<file path="config.mk">
export PLATFORM = asap7
export DESIGN_NAME = flash_encoder_sync_flat
export DESIGN_NICKNAME = d
export VERILOG_FILES = /design/src/rtl/flash_encoder_sync_if.sv /design/src/rtl/flash_encoder_sync.sv /design/src/flat_wrapper.sv
export SDC_FILE = /design/constraint.sdc
export NUM_CORES = 1
export LEC_CHECK = 0
export BUFFER_PORTS_ARGS = -buffer_cell BUFx4_ASAP7_75t_R
export CAP_MARGIN = 20
export CELL_PAD_IN_SITES_DETAIL_PLACEMENT = 2
export CELL_PAD_IN_SITES_GLOBAL_PLACEMENT = 2
export CORE_MARGIN = 1.2
export CORE_UTILIZATION = 39
export CORNER = TC
export DETAILED_ROUTE_END_ITERATION = 16
export PLACE_DENSITY_LB_ADDON = 0.1
export SETUP_SLACK_MARGIN = 20.0
export SLEW_MARGIN = 10
export SYNTH_ARGS = -nofsm -noshare
export SYNTH_HDL_FRONTEND = slang
export SYNTH_SLANG_ARGS = --single-unit
export TNS_END_PERCENT = 50
</file>
<file path="constraint.sdc">
# times in ps, capacitances in fF
create_clock -name clk -period 440 [get_ports clk]
set_input_delay 22 -clock clk [delete_from_list [all_inputs] [get_ports clk]]
set_output_delay 22 -clock clk [all_outputs]
set_load 0.5 [all_outputs]
</file>
<file path="src/rtl/flash_encoder_sync_if.sv">
// rtl/flash_encoder_sync_if.sv - comparator-side and result-side signal bundle of the flash encoder
interface flash_encoder_sync_if #(
    parameter int N_BITS = 4
);
    localparam int THERM_W = 2 ** N_BITS;

    logic               sample_en;
    logic               avg_clear;
    logic [THERM_W-1:0] therm;
    logic [N_BITS-1:0]  code;
    logic               code_valid;
    logic               over_range;
    logic               bubble_err;
    logic [N_BITS-1:0]  avg_code;
    logic               avg_valid;

    modport master (
        output sample_en, avg_clear, therm,
        input  code, code_valid, over_range, bubble_err, avg_code, avg_valid
    );

    modport slave (
        input  sample_en, avg_clear, therm,
        output code, code_valid, over_range, bubble_err, avg_code, avg_valid
    );
endinterface

</file>
<file path="src/rtl/flash_encoder_sync.sv">
// rtl/flash_encoder_sync.sv - sampled thermometer-to-binary encoder with bubble filter and block averager
module flash_encoder_sync #(
    parameter int N_BITS   = 4,
    parameter int AVG_LOG2 = 2
) (
    input logic                 clk,
    input logic                 rst_n,
    flash_encoder_sync_if.slave bus
);
    localparam int THERM_W = 2 ** N_BITS;

    logic [THERM_W-1:0] s1;
    logic               s1_v;
    logic [THERM_W+1:0] ext;
    logic [THERM_W-1:0] c;
    logic [N_BITS-1:0]  code_n;

    logic [N_BITS-1:0]  code_q;
    logic               code_valid_q;
    logic               over_range_q;
    logic               bubble_err_q;
    logic [N_BITS-1:0]  avg_code_q;
    logic               avg_valid_q;

    // Stage 1: capture the comparator bus on the strobe; hold it otherwise
    always_ff @(posedge clk or negedge rst_n) begin
        if (!rst_n) begin
            s1   <= '0;
            s1_v <= 1'b0;
        end else begin
            s1_v <= bus.sample_en;
            if (bus.sample_en) begin
                s1 <= bus.therm;
            end
        end
    end

    // Fixed neighbours beyond the ends: below bit 0 reads 1, above the top reads 0
    assign ext = {1'b0, s1, 1'b1};

    // 3-input majority over each bit and its two neighbours removes single-bit bubbles
    always_comb begin
        c = '0;
        for (int i = 0; i < THERM_W; i++) begin
            c[i] = (ext[i] & ext[i+1]) | (ext[i] & ext[i+2]) | (ext[i+1] & ext[i+2]);
        end
    end

    // Highest set corrected bit wins; bit 0 is excluded so an all-zero or bit-0-only bus is code 0
    always_comb begin
        code_n = '0;
        for (int i = 1; i < THERM_W; i++) begin
            if (c[i]) begin
                code_n = N_BITS'(i);
            end
        end
    end

    // Stage 2: register the conversion result; flags hold on non-valid cycles
    always_ff @(posedge clk or negedge rst_n) begin
        if (!rst_n) begin
            code_q       <= '0;
            code_valid_q <= 1'b0;
            over_range_q <= 1'b0;
            bubble_err_q <= 1'b0;
        end else begin
            code_valid_q <= s1_v;
            if (s1_v) begin
                code_q       <= code_n;
                over_range_q <= c[THERM_W-1];
                bubble_err_q <= (c != s1);
            end
        end
    end

    generate
        if (AVG_LOG2 > 0) begin : g_avg
            localparam int ACC_W = N_BITS + AVG_LOG2;

            logic [ACC_W-1:0]    acc;
            logic [ACC_W-1:0]    sum;
            logic [AVG_LOG2-1:0] cnt;

            // Running sum including the result on the bus this cycle; cannot overflow ACC_W
            assign sum = acc + ACC_W'(code_q);

            // Block averager: accumulate 2^AVG_LOG2 results, emit the truncated mean, restart
            always_ff @(posedge clk or negedge rst_n) begin
                if (!rst_n) begin
                    acc         <= '0;
                    cnt         <= '0;
                    avg_code_q  <= '0;
                    avg_valid_q <= 1'b0;
                end else begin
                    avg_valid_q <= 1'b0;
                    if (bus.avg_clear) begin
                        // A result arriving with the clear becomes the first of the new window
                        if (code_valid_q) begin
                            acc <= ACC_W'(code_q);
                            cnt <= AVG_LOG2'(1);
                        end else begin
                            acc <= '0;
                            cnt <= '0;
                        end
                    end else if (code_valid_q) begin
                        if (cnt == '1) begin
                            avg_code_q  <= sum[ACC_W-1:AVG_LOG2];
                            avg_valid_q <= 1'b1;
                            acc         <= '0;
                            cnt         <= '0;
                        end else begin
                            acc <= sum;
                            cnt <= cnt + AVG_LOG2'(1);
                        end
                    end
                end
            end
        end else begin : g_no_avg
            // Window of one: the average is the result delayed by a cycle
            always_ff @(posedge clk or negedge rst_n) begin
                if (!rst_n) begin
                    avg_code_q  <= '0;
                    avg_valid_q <= 1'b0;
                end else begin
                    avg_code_q  <= code_q;
                    avg_valid_q <= code_valid_q;
                end
            end
        end
    endgenerate

    assign bus.code       = code_q;
    assign bus.code_valid = code_valid_q;
    assign bus.over_range = over_range_q;
    assign bus.bubble_err = bubble_err_q;
    assign bus.avg_code   = avg_code_q;
    assign bus.avg_valid  = avg_valid_q;
endmodule

</file>
<file path="src/flat_wrapper.sv">
// flat-port wrapper written by rule: the top's interface ports become plain ports
module flash_encoder_sync_flat 
#(
    parameter int N_BITS   = 4,
    parameter int AVG_LOG2 = 2
)
  (clk, rst_n, bus_sample_en, bus_avg_clear, bus_therm, bus_code, bus_code_valid, bus_over_range, bus_bubble_err, bus_avg_code, bus_avg_valid);
  flash_encoder_sync_if #(.N_BITS(N_BITS)) bus_i ();
  input logic clk;
  input logic rst_n;
  input wire logic [$bits(bus_i.sample_en)-1:0] bus_sample_en;
  input wire logic [$bits(bus_i.avg_clear)-1:0] bus_avg_clear;
  input wire logic [$bits(bus_i.therm)-1:0] bus_therm;
  output wire logic [$bits(bus_i.code)-1:0] bus_code;
  output wire logic [$bits(bus_i.code_valid)-1:0] bus_code_valid;
  output wire logic [$bits(bus_i.over_range)-1:0] bus_over_range;
  output wire logic [$bits(bus_i.bubble_err)-1:0] bus_bubble_err;
  output wire logic [$bits(bus_i.avg_code)-1:0] bus_avg_code;
  output wire logic [$bits(bus_i.avg_valid)-1:0] bus_avg_valid;
  assign bus_i.sample_en = bus_sample_en;
  assign bus_i.avg_clear = bus_avg_clear;
  assign bus_i.therm = bus_therm;
  assign bus_code = bus_i.code;
  assign bus_code_valid = bus_i.code_valid;
  assign bus_over_range = bus_i.over_range;
  assign bus_bubble_err = bus_i.bubble_err;
  assign bus_avg_code = bus_i.avg_code;
  assign bus_avg_valid = bus_i.avg_valid;
  flash_encoder_sync #(.N_BITS(N_BITS), .AVG_LOG2(AVG_LOG2)) u_core (.clk(clk), .rst_n(rst_n), .bus(bus_i));
endmodule
</file>
Word level (Yosys, flattened, before mapping)
Cells that the tools add are included.
{"block": "word_totals", "reg_bits": 37, "inputBits": 20, "output_inout_bits": 12, "word_cells": 102}
{"block": "classes", "add_sub_neg": 2, "eq_ne": 2, "muxes": 26, "n_bitwise": 60, "n_reduce_logical": 2}
{"operator": "4-bit 2-to-1 mux", "count": 9}
{"operator": "1-bit bitwise OR", "count": 30}
{"operator": "1-bit bitwise AND", "count": 29}
{"operator": "6-bit 2-to-1 mux", "count": 3}
{"operator": "16-bit != test", "count": 1}
{"operator": "3-bit 2-to-1 mux", "count": 4}
{"operator": "2-bit 2-to-1 mux", "count": 5}
{"operator": "6-bit by 4-bit adder with 6-bit output", "count": 1}
{"operator": "1-bit 2-to-1 mux", "count": 5}
{"operator": "3-bit AND reduction", "count": 1}
{"operator": "2-bit by 1-bit adder with 2-bit output, second input constant", "count": 1}
{"operator": "2-bit equality test, second input constant", "count": 1}
{"operator": "2-bit nonzero test", "count": 1}
{"operator": "1-bit inverter", "count": 1}

Logic depth before layout (Yosys ltp)
Gate-level depths: netlist (run 1).
{"block": "logic_depth", "word_depth": 18, "depth_mapped": 9, "ltp_nobuf": 9}

Worst setup path after synthesis (run 1)
OpenSTA, ideal clock, no wires.
{"block": "synth_timing", "path_type": "reg-to-reg", "startpoint": "register u_core.code_q[0], in the netlist u_core.bus.code[0]", "endpoint": "register u_core.g_avg.acc[3]", "setup_time_ps": 27.5, "arrival_time_ps": 293.1, "t_required_ps": 412.5, "path_slack_ps": 119.4, "stages_incl_launch_ff": 9, "n_path_buf": 0, "synth_period_minus_slack_ps": 320.6, "cell_sequence": "DFFASRHQNx1 -> OR2x2 -> FAx1 -> FAx1 -> INVx1 -> FAx1 -> OR3x1 -> OA21x2 -> OAI22x1"}
{"block": "synth_via", "elab_chain_cells": 4}
{"item": "start, declared", "line": "flash_encoder_sync.sv:18", "source": "logic [N_BITS-1:0] code_q;"}
{"item": "start signal, assigned", "line": "flash_encoder_sync.sv:69", "source": "code_q <= code_n;"}
{"item": "6-bit by 4-bit adder with 6-bit output", "line": "flash_encoder_sync.sv:85", "source": "assign sum = acc + ACC_W'(code_q);"}
{"item": "6-bit 2-to-1 mux", "line": "flash_encoder_sync.sv:106", "source": "if (cnt == '1) begin"}
{"item": "6-bit 2-to-1 mux", "line": "flash_encoder_sync.sv:105", "source": "end else if (code_valid_q) begin"}
{"item": "6-bit 2-to-1 mux", "line": "flash_encoder_sync.sv:96", "source": "if (bus.avg_clear) begin"}
{"item": "end signal, assigned", "line": "flash_encoder_sync.sv:99", "source": "acc <= ACC_W'(code_q);"}
{"item": "end signal, assigned", "line": "flash_encoder_sync.sv:112", "source": "acc <= sum;"}
{"item": "end, declared", "line": "flash_encoder_sync.sv:80", "source": "logic [ACC_W-1:0] acc;"}
No other way between the ends. The select of a mux whose other input is x is not followed.
A chain may end at the register's enable or synchronous reset.

Worst setup path in the final report (run 1)
Ends and elaborated chain as after synthesis.

==> impl_metrics.prom, run 1 <==
# TYPE chip_impl_metric gauge
chip_impl_metric{name="insertion_delay",unit="ps"} 53
chip_impl_info{name="synth_top_cell_by_area",value="DFFASRHQNx1"} 1
chip_impl_metric{name="core_area",unit="um^2"} 85.26
chip_impl_metric{name="dr.pass1.iters",unit=""} 2
chip_impl_metric{name="intPower",unit="mW"} 0.1991
chip_impl_metric{name="mapped_area",unit="um^2"} 34.00
chip_impl_metric{name="finalSetupViolCount",unit=""} 0
chip_impl_metric{name="post_synth.cell_area_avg",unit="um^2"} 0.1360
chip_impl_info{name="dominantRegCellSynth",value="DFFASRHQNx1"} 1
chip_impl_metric{name="finalNonFillerCells",unit=""} 395
chip_impl_metric{name="slew_viol_final",unit=""} 0
chip_impl_info{name="status",value="complete, no violations"} 1
chip_impl_metric{name="finalCoreUtilization",unit="%"} 48.31
chip_impl_metric{name="max_freq",unit="GHz"} 2.924
chip_impl_metric{name="critPathMaxFanout",unit=""} 4
chip_impl_info{name="synth_comb_area_leader",value="compound AO/OA/AOI/OAI gates"} 1
chip_impl_metric{name="grt-ovfl-total",unit=""} 0
chip_impl_metric{name="synth_xor_area_share",unit="%"} 1.887
chip_impl_metric{name="drc",unit=""} 0
chip_impl_metric{name="die-height",unit="um"} 11.74
chip_impl_metric{name="synth-seq-cells",unit=""} 37
chip_impl_metric{name="port-buffer-count",unit=""} 31
chip_impl_metric{name="switchingPower",unit="mW"} 0.1034
chip_impl_info{name="top_usage_layer",value="M3"} 1
chip_impl_info{name="critPathSlowestCell",value="FAx1"} 1
chip_impl_metric{name="worst_clock_skew",unit="ps"} 4.196
chip_impl_metric{name="area.sequential",unit="um^2"} 14.03
chip_impl_info{name="tightest_hold_check_type",value="in2reg"} 1
chip_impl_metric{name="finalWeightedCongestion",unit=""} 0.5356
chip_impl_metric{name="drt_first_iter_violations",unit=""} 100
chip_impl_metric{name="worst_pin_slew",unit="ps"} 170.2
chip_impl_metric{name="num_cts_buffers",unit=""} 5
chip_impl_metric{name="drv_cap",unit=""} 0
chip_impl_metric{name="post_cts_resize_count",unit=""} 0
chip_impl_info{name="cts_tree",value="done"} 1
chip_impl_info{name="post_synth_most_frequent_cells",value="39 x INVx1, 37 x DFFASRHQNx1, 27 x AO21x1"} 1
chip_impl_metric{name="global_route.usage.m4",unit="%"} 1.717
chip_impl_metric{name="maxSlewHeadroom",unit="%"} 46.81
chip_impl_metric{name="number_of_global_route_vias_before_repair",unit=""} 2442
chip_impl_metric{name="grt_start_max_net_pins",unit=""} 38
chip_impl_metric{name="io-pin-count",unit=""} 32
chip_impl_metric{name="detailroute.via_count",unit=""} 2417
chip_impl_metric{name="synth-simple-area-share",unit="%"} 16.34
chip_impl_metric{name="gr-usage-m3",unit="%"} 14.26
chip_impl_metric{name="critical_path.max_stage_delay",unit="ps"} 78
chip_impl_metric{name="place_hpwl",unit="um"} 504.3
chip_impl_metric{name="h-tree-depth",unit=""} 2
chip_impl_metric{name="clk_pin_slew_worst_paths",unit="ps"} 36
chip_impl_metric{name="floorplan_die_area",unit="um^2"} 137.8
chip_impl_metric{name="drt-total-wl",unit="um"} 700
chip_impl_metric{name="sinks_on_clock_net",unit=""} 37
chip_impl_metric{name="routedWlPerCell",unit="um"} 1.772
chip_impl_metric{name="footprint_of_the_multi_input_gates",unit="um^2"} 16.18
chip_impl_metric{name="hold_viol",unit=""} 0
chip_impl_metric{name="max-clock-path-buffers",unit=""} 2
chip_impl_metric{name="global_route.usage.total",unit="%"} 6.452
chip_impl_info{name="ordered_cell_list_for_the_critical_path",value="OR2x2 > FAx1 > FAx1 > INVx1 > FAx1 > OR3x1 > OA21x2 > OAI22x1"} 1
chip_impl_info{name="rsz0062_at_grt",value="no"} 1
chip_impl_metric{name="seq_area_frac_synth",unit="%"} 41.25
chip_impl_metric{name="ys_types",unit=""} 37
chip_impl_metric{name="min_period_over_period",unit="%"} 77.73
chip_impl_metric{name="power_frac_clock",unit="%"} 22.1
chip_impl_metric{name="antennaDiodeCount",unit=""} 0
chip_impl_metric{name="fin_setup_tns",unit="ps"} 0
chip_impl_info{name="cts_root_buffer",value="BUFx2"} 1
chip_impl_info{name="critPathMostFrequentCell",value="FAx1"} 1
chip_impl_metric{name="drt.antenna.violating_nets",unit=""} 0
chip_impl_metric{name="synth_top_cell_area_share",unit="%"} 41.25
chip_impl_metric{name="critPathRequiredTime",unit="ps"} 474
chip_impl_info{name="worstSetupStartpointType",value="flop"} 1
chip_impl_metric{name="area_growth_syn_to_layout",unit="%"} 21.14
chip_impl_info{name="synthTopCellsByArea",value="DFFASRHQNx1 41%, AO21x1 6.9%, OA21x2 5.1%, INVx1 5.0%, NOR2x1 4.6%"} 1
chip_impl_metric{name="finalCriticalPeriod",unit="ps"} 342.0
chip_impl_metric{name="synth_compound_gate_area_share",unit="%"} 25.21
chip_impl_metric{name="synth-async-reset-ratio",unit="%"} 100.0
chip_impl_metric{name="synth-adder-area-share",unit="%"} 4.160
chip_impl_metric{name="use_m2",unit="%"} 13.24
chip_impl_metric{name="grt_pass1_wl",unit="um"} 1155
chip_impl_metric{name="power_density",unit="nW/um^2"} 7346
chip_impl_metric{name="ir_worst_vdd",unit="mV"} 1.844
chip_impl_metric{name="switching_share",unit="%"} 34.18
chip_impl_info{name="endpoint_kind",value="flop"} 1
chip_impl_info{name="synth.most_common_cell",value="INVx1"} 1
chip_impl_metric{name="placementRows",unit=""} 34
chip_impl_metric{name="start_util",unit="%"} 39.88
chip_impl_metric{name="pwr-share-seq",unit="%"} 40.3
chip_impl_metric{name="netlist_instances",unit=""} 250
chip_impl_metric{name="per_cell_via_count_in_the_routed_design",unit=""} 6.119
chip_impl_metric{name="fillerInstances",unit=""} 604
chip_impl_metric{name="yosys_warnings",unit=""} 1
chip_impl_metric{name="numPlacedInstances",unit=""} 367
chip_impl_metric{name="layout-drive-gt1-share",unit="%"} 34.25
chip_impl_metric{name="power_leakage",unit="nW"} 26.91
chip_impl_metric{name="combPwrFrac",unit="%"} 37.6
chip_impl_metric{name="cp.arrival",unit="ps"} 376
chip_impl_info{name="setup.worst_path.class",value="reg2reg"} 1
chip_impl_metric{name="fp.dieW",unit="um"} 11.74
chip_impl_metric{name="finalNetCount",unit=""} 349
==> timing repair <==
action	CTS	global route
setup buffers	0	0
hold buffers	19	1
endpoints found under the hold margin	58	1
==> power by group through the flow <==
stage               Combinational (mW)  Clock (mW)  Sequential, mW
floorplan                       0.0978           0           0.115
global placement                 0.110           0           0.125
detailed placement               0.112           0           0.125
CTS                              0.115      0.0677           0.122
global route                     0.121      0.0713           0.124
finish                           0.114      0.0668           0.122
==> critical path: cells and delay by family (launching register included) <==
family,cells,cell delay [ps]
AND/OR/NAND/NOR,2,67
flip-flops,1,75
AO/OA/AOI/OAI,2,32
adder cells (fa/ha/maj),3,129
buffers and inverters,1,18
==> final cells by class <==
cell class / count / share of cell area [%]
Tap cell: 68 / 4.814
Multi-Input combinational cell: 152 / 39.29
Inverter: 42 / 4.637
Clock buffer: 8 / 2.053
Timing Repair Buffer: 51 / 11.22
Tie cell: 37 / 3.929
Sequential cell: 37 / 34.05
==> cell families (layout without fill, tap and decap cells) <==
kind of cell / after synthesis / in the layout
flip-flops: 37 / 37
buffers and inverters: 60 / 101
AND/OR/NAND/NOR: 62 / 62
XOR/XNOR: 4 / 4
other: 1 / 37
AO/OA/AOI/OAI: 77 / 77
adder cells (fa/ha/maj): 9 / 9
==> state kept, by name, summed over array words and instances, names as in the netlist <==
signal	cells
u_core.bus.code_valid	1
u_core.bus.code	4
u_core.bus.avg_code	4
u_core.s1_v	1
u_core.g_avg.acc	6
u_core.s1	16
u_core.g_avg.cnt	2
u_core.bus.over_range	1
u_core.bus.bubble_err	1
u_core.bus.avg_valid	1
==> worst paths after layout <==
check                                                   from                           endpoint  slack, ps  cells past startpoint
max in group asynchronous                              rst_n           u_core.s1[5]$_DFFE_PN0P_        371                      3
min in group asynchronous                              rst_n     u_core.bus.avg_valid$_DFF_PN0_         31                      3
min reg2reg                u_core.bus.over_range$_DFFE_PN0P_  u_core.bus.over_range$_DFFE_PN0P_         56                      1
max                           u_core.bus.code[0]$_DFFE_PN0P_    u_core.g_avg.acc[3]$_DFFE_PN0P_         98                      8
min                                            bus_avg_clear    u_core.g_avg.acc[5]$_DFFE_PN0P_          5                      3
max reg2reg                   u_core.bus.code[0]$_DFFE_PN0P_    u_core.g_avg.acc[3]$_DFFE_PN0P_         98                      8
==> layer usage <==
layer | wire, um | vias to the layer above
M2 | 263 | 1376
M4 | 36 | 21
M3 | 374 | 76
M5 | 25 | 0
M6 | 0 | 0
M1 | - | 944
M7 | 0 | -
==> layout by cell type (no fill, tap or decap) <==
| cell type | Yosys | layout |
|---|---|---|
| OA211x2 | 11 | 11 |
| AND2x2 | 4 | 4 |
| OA33x2 | 1 | 1 |
| DFFASRHQNx1 | 37 | 37 |
| MAJx2 | 5 | 5 |
| OA21x2 | 17 | 17 |
| OR4x1 | 5 | 5 |
| AO221x1 | 2 | 2 |
| NAND2x1 | 12 | 12 |
| OR3x1 | 9 | 9 |
| OA221x2 | 1 | 1 |
| AOI221x1 | 1 | 1 |
| OAI22x1 | 3 | 3 |
| BUFx10 | 0 | 2 |
| TIEHIx1 | 1 | 37 |
| XOR2x2 | 2 | 2 |
| OR5x1 | 1 | 1 |
| OA22x2 | 1 | 1 |
| AO21x1 | 27 | 27 |
| AOI22x1 | 4 | 4 |
| AOI21x1 | 4 | 4 |
| OR2x4 | 1 | 1 |
| MAJx3 | 1 | 1 |
| INVx4 | 1 | 1 |
| INVx2 | 2 | 2 |
| OA31x2 | 1 | 1 |
| AND3x1 | 9 | 9 |
| NOR2x1 | 18 | 18 |
| FAx1 | 3 | 3 |
| OR2x2 | 3 | 3 |
| INVx1 | 39 | 39 |
| AO32x1 | 1 | 1 |
| OAI21x1 | 3 | 3 |
| XNOR2x2 | 2 | 2 |
| BUFx2 | 8 | 26 |
| BUFx4 | 0 | 31 |
==> stage by stage <==
| stage | hold WS (ps) | worst slack (ps) | power, mW | area [um^2] |
|---|---|---|---|---|
| CTS | 0.8971 | 95.66 | 0.3050 | 41.12 |
| floorplan | 0.8373 | 119.4 | 0.2126 | 35.58 |
| global placement | 43.75 | 107.8 | 0.2349 | 38.88 |
| finish | 5.266 | 97.99 | 0.3026 | 41.19 |
| detailed placement | 43.72 | 100.3 | 0.2368 | 38.88 |
| global route | 1.026 | 80.81 | 0.3158 | 41.19 |
(Power assumes the default switching activity.)
==> run 2: changes to the inputs <==
==> constraint.sdc (replaced) <==
# times in ps, capacitances in fF
create_clock -name clk -period 350 [get_ports clk]
set_input_delay 17.5 -clock clk [delete_from_list [all_inputs] [get_ports clk]]
set_output_delay 17.5 -clock clk [all_outputs]
set_load 0.5 [all_outputs]
==> impl_metrics.prom, run 2 (synthesized netlist as in run 1, its figures left out) <==
# TYPE chip_impl_metric gauge
chip_impl_metric{name="sinks_on_clock_net",unit=""} 37
chip_impl_metric{name="antennaDiodeCount",unit=""} 0
chip_impl_metric{name="core_area",unit="um^2"} 85.26
chip_impl_metric{name="worst-path-buf-inv",unit=""} 1
chip_impl_info{name="worstSetupStartpointType",value="flop"} 1
chip_impl_metric{name="fillerInstances",unit=""} 604
chip_impl_metric{name="ir_worst_vdd",unit="mV"} 2.184
chip_impl_info{name="critPathSlowestCell",value="DFFASRHQNx1"} 1
chip_impl_metric{name="grt-ovfl-total",unit=""} 0
chip_impl_metric{name="critical_path.max_stage_delay",unit="ps"} 74
chip_impl_metric{name="detailroute.via_count",unit=""} 2501
chip_impl_metric{name="power_frac_clock",unit="%"} 21.8
chip_impl_metric{name="critPathMaxFanout",unit=""} 3
chip_impl_info{name="largest_registers",value="u_core.s1: 16 flops, u_core.g_avg.acc: 6 flops"} 1
chip_impl_metric{name="area_growth_syn_to_layout",unit="%"} 25.34
chip_impl_info{name="setup.worst_path.start",value="u_core.g_avg.acc[0]$_DFFE_PN0P_"} 1
chip_impl_metric{name="switching_share",unit="%"} 34.04
chip_impl_metric{name="fin_setup_tns",unit="ps"} 0
chip_impl_metric{name="clk_pin_slew_worst_paths",unit="ps"} 38
chip_impl_metric{name="max_reg_flops",unit=""} 16
chip_impl_metric{name="grt_pass1_wl",unit="um"} 1215
chip_impl_info{name="regMostFlops",value="u_core.s1"} 1
chip_impl_metric{name="finalWeightedCongestion",unit=""} 0.5092
chip_impl_metric{name="h-tree-depth",unit=""} 2
chip_impl_metric{name="pwr-share-seq",unit="%"} 39.2
chip_impl_info{name="tightest_hold_check_type",value="in2reg"} 1
chip_impl_metric{name="num_cts_buffers",unit=""} 5
chip_impl_metric{name="dr.pass1.iters",unit=""} 2
chip_impl_metric{name="placementRows",unit=""} 34
chip_impl_metric{name="port-buffer-count",unit=""} 31
chip_impl_metric{name="start_util",unit="%"} 39.88
chip_impl_metric{name="power_leakage",unit="nW"} 28.31
chip_impl_metric{name="io-pin-count",unit=""} 32
chip_impl_info{name="rsz0062_at_grt",value="yes"} 1
chip_impl_metric{name="critPathRequiredTime",unit="ps"} 384
chip_impl_metric{name="maxSlewHeadroom",unit="%"} 48.08
chip_impl_info{name="layout_commonest_cell",value="BUFx2"} 1
chip_impl_metric{name="hold_path_depth",unit=""} 2
chip_impl_info{name="timing.rr.start",value="u_core.g_avg.acc[0]$_DFFE_PN0P_"} 1
chip_impl_metric{name="drc",unit=""} 0
chip_impl_metric{name="cp.arrival",unit="ps"} 363
chip_impl_metric{name="global_route.usage.total",unit="%"} 6.722
chip_impl_metric{name="finalHoldWorstSlack",unit="ps"} 11.41
chip_impl_metric{name="routedWlPerCell",unit="um"} 1.739
chip_impl_info{name="most-common-layout-cells",value="42 x BUFx2, 39 x INVx1, 37 x DFFASRHQNx1, 37 x TIEHIx1, 31 x BUFx4"} 1
chip_impl_metric{name="drt-total-wl",unit="um"} 720
chip_impl_metric{name="max_freq",unit="GHz"} 3.048
chip_impl_metric{name="max-clock-path-buffers",unit=""} 2
chip_impl_info{name="setup.worst_path.class",value="reg2reg"} 1
chip_impl_info{name="min-delay-start",value="bus_sample_en"} 1
chip_impl_info{name="endpoint_kind",value="flop"} 1
chip_impl_metric{name="worst_pin_slew",unit="ps"} 166.2
chip_impl_info{name="ordered_cell_list_for_the_critical_path",value="OR2x2 > FAx1 > FAx1 > INVx1 > FAx1 > OR3x1 > OA21x2 > OAI22x1"} 1
chip_impl_metric{name="place_hpwl",unit="um"} 504.1
chip_impl_metric{name="slew_viol_final",unit=""} 0
chip_impl_info{name="cts_root_buffer",value="BUFx2"} 1
chip_impl_metric{name="final_critical_path_setup_slack",unit="ps"} 21.88
chip_impl_metric{name="finalNetCount",unit=""} 368
chip_impl_metric{name="power_density",unit="nW/um^2"} 9095
chip_impl_metric{name="worst_clock_skew",unit="ps"} 5.195
chip_impl_info{name="critPathMostFrequentCell",value="FAx1"} 1
chip_impl_metric{name="finalSetupViolCount",unit=""} 0
chip_impl_info{name="crit-reg2reg-capture",value="u_core.g_avg.acc[3]$_DFFE_PN0P_"} 1
chip_impl_metric{name="combPwrFrac",unit="%"} 39.0
chip_impl_metric{name="per_cell_via_count_in_the_routed_design",unit=""} 6.041
chip_impl_metric{name="regToRegSetupSlack",unit="ps"} 22
chip_impl_metric{name="drt.antenna.violating_nets",unit=""} 0
chip_impl_metric{name="die-height",unit="um"} 11.74
chip_impl_info{name="status",value="complete, no violations"} 1
chip_impl_metric{name="fp.dieW",unit="um"} 11.74
chip_impl_metric{name="layout-drive-gt1-share",unit="%"} 37.86
chip_impl_metric{name="finalCriticalPeriod",unit="ps"} 328.1
chip_impl_metric{name="grt_start_max_net_pins",unit=""} 38
chip_impl_metric{name="intPower",unit="mW"} 0.2556
chip_impl_metric{name="floorplan_die_area",unit="um^2"} 137.8
chip_impl_metric{name="number_of_global_route_vias_before_repair",unit=""} 2590
chip_impl_metric{name="switchingPower",unit="mW"} 0.1319
chip_impl_info{name="category_of_cells_accounting_for_the_largest_share_of_critical_path_delay",value="adder cells"} 1
chip_impl_metric{name="drt_first_iter_violations",unit=""} 78
chip_impl_metric{name="post-place-ws",unit="ps"} 24.55
chip_impl_metric{name="insertion_delay",unit="ps"} 54
chip_impl_info{name="timing.hold.worst_endpoint",value="u_core.s1_v$_DFF_PN0_"} 1
chip_impl_metric{name="hold_viol",unit=""} 0
chip_impl_info{name="cts_tree",value="done"} 1
chip_impl_metric{name="drv_cap",unit=""} 0
chip_impl_metric{name="ff2ff_path_depth",unit=""} 8
chip_impl_metric{name="min_period_over_period",unit="%"} 93.75
[run 2: cell count changes in the layout (fill, tap and decap cells not counted), sizes merged]
cell | before | now
BUF | 59 | 78
[run 2: worst max path at each step]
stage / endpoint / cells past startpoint
final: u_core.g_avg.acc[3]$_DFFE_PN0P_ / 8
after global routing: u_core.g_avg.acc[3]$_DFFE_PN0P_ / 8
after CTS: u_core.g_avg.acc[3]$_DFFE_PN0P_ / 8
after detailed placement: u_core.g_avg.acc[3]$_DFFE_PN0P_ / 8
after global placement: u_core.g_avg.acc[3]$_DFFE_PN0P_ / 8
after floorplan: u_core.g_avg.acc[3]$_DFFE_PN0P_ / 8
[run 2: repair_timing]
action / CTS / global route
gates resized for setup: 0 / 0
setup buffers: 0 / 0
endpoints found under the hold margin: 60 / 6
endpoints found under the setup margin: 0 / 1
hold buffers: 30 / 6
[run 2: power by group through the flow]
stage / registers, mW / clock network (mW) / logic, mW
floorplan: 0.144 / 0 / 0.123
global placement: 0.155 / 0 / 0.144
detailed placement: 0.155 / 0 / 0.145
CTS: 0.152 / 0.0862 / 0.151
global route: 0.154 / 0.0898 / 0.161
finish: 0.152 / 0.0847 / 0.151
[run 2: metrics by stage]
step	power (mW)	cell area, um^2	cells	util (%)
floorplan	0.2672	35.58	286	-
global placement	0.2990	39.15	370	45.91
detailed placement	0.3008	39.15	370	45.91
CTS	0.3895	42.18	408	49.47
global route	0.4046	42.62	414	49.98
finish	0.3876	42.62	414	49.98
[run 2: area by class of cell]
cell class / count / area [um^2] / share of cell area, %
clock buffer: 8 / 0.8456 / 1.984
inverter: 42 / 1.910 / 4.482
multi-input combinational: 152 / 16.18 / 37.97
sequential: 37 / 14.03 / 32.91
tap: 68 / 1.983 / 4.653
tie: 37 / 1.618 / 3.797
timing repair buffer: 70 / 6.051 / 14.20
[run 2: metal layers]
layer	routed length (um)	track usage [%]	vias to the layer above
M4	37	2.008	23
M6	0	0	0
M1	-	-	982
M5	21	1.924	0
M7	0	0	-
M3	385	14.78	71
M2	275	13.83	1425
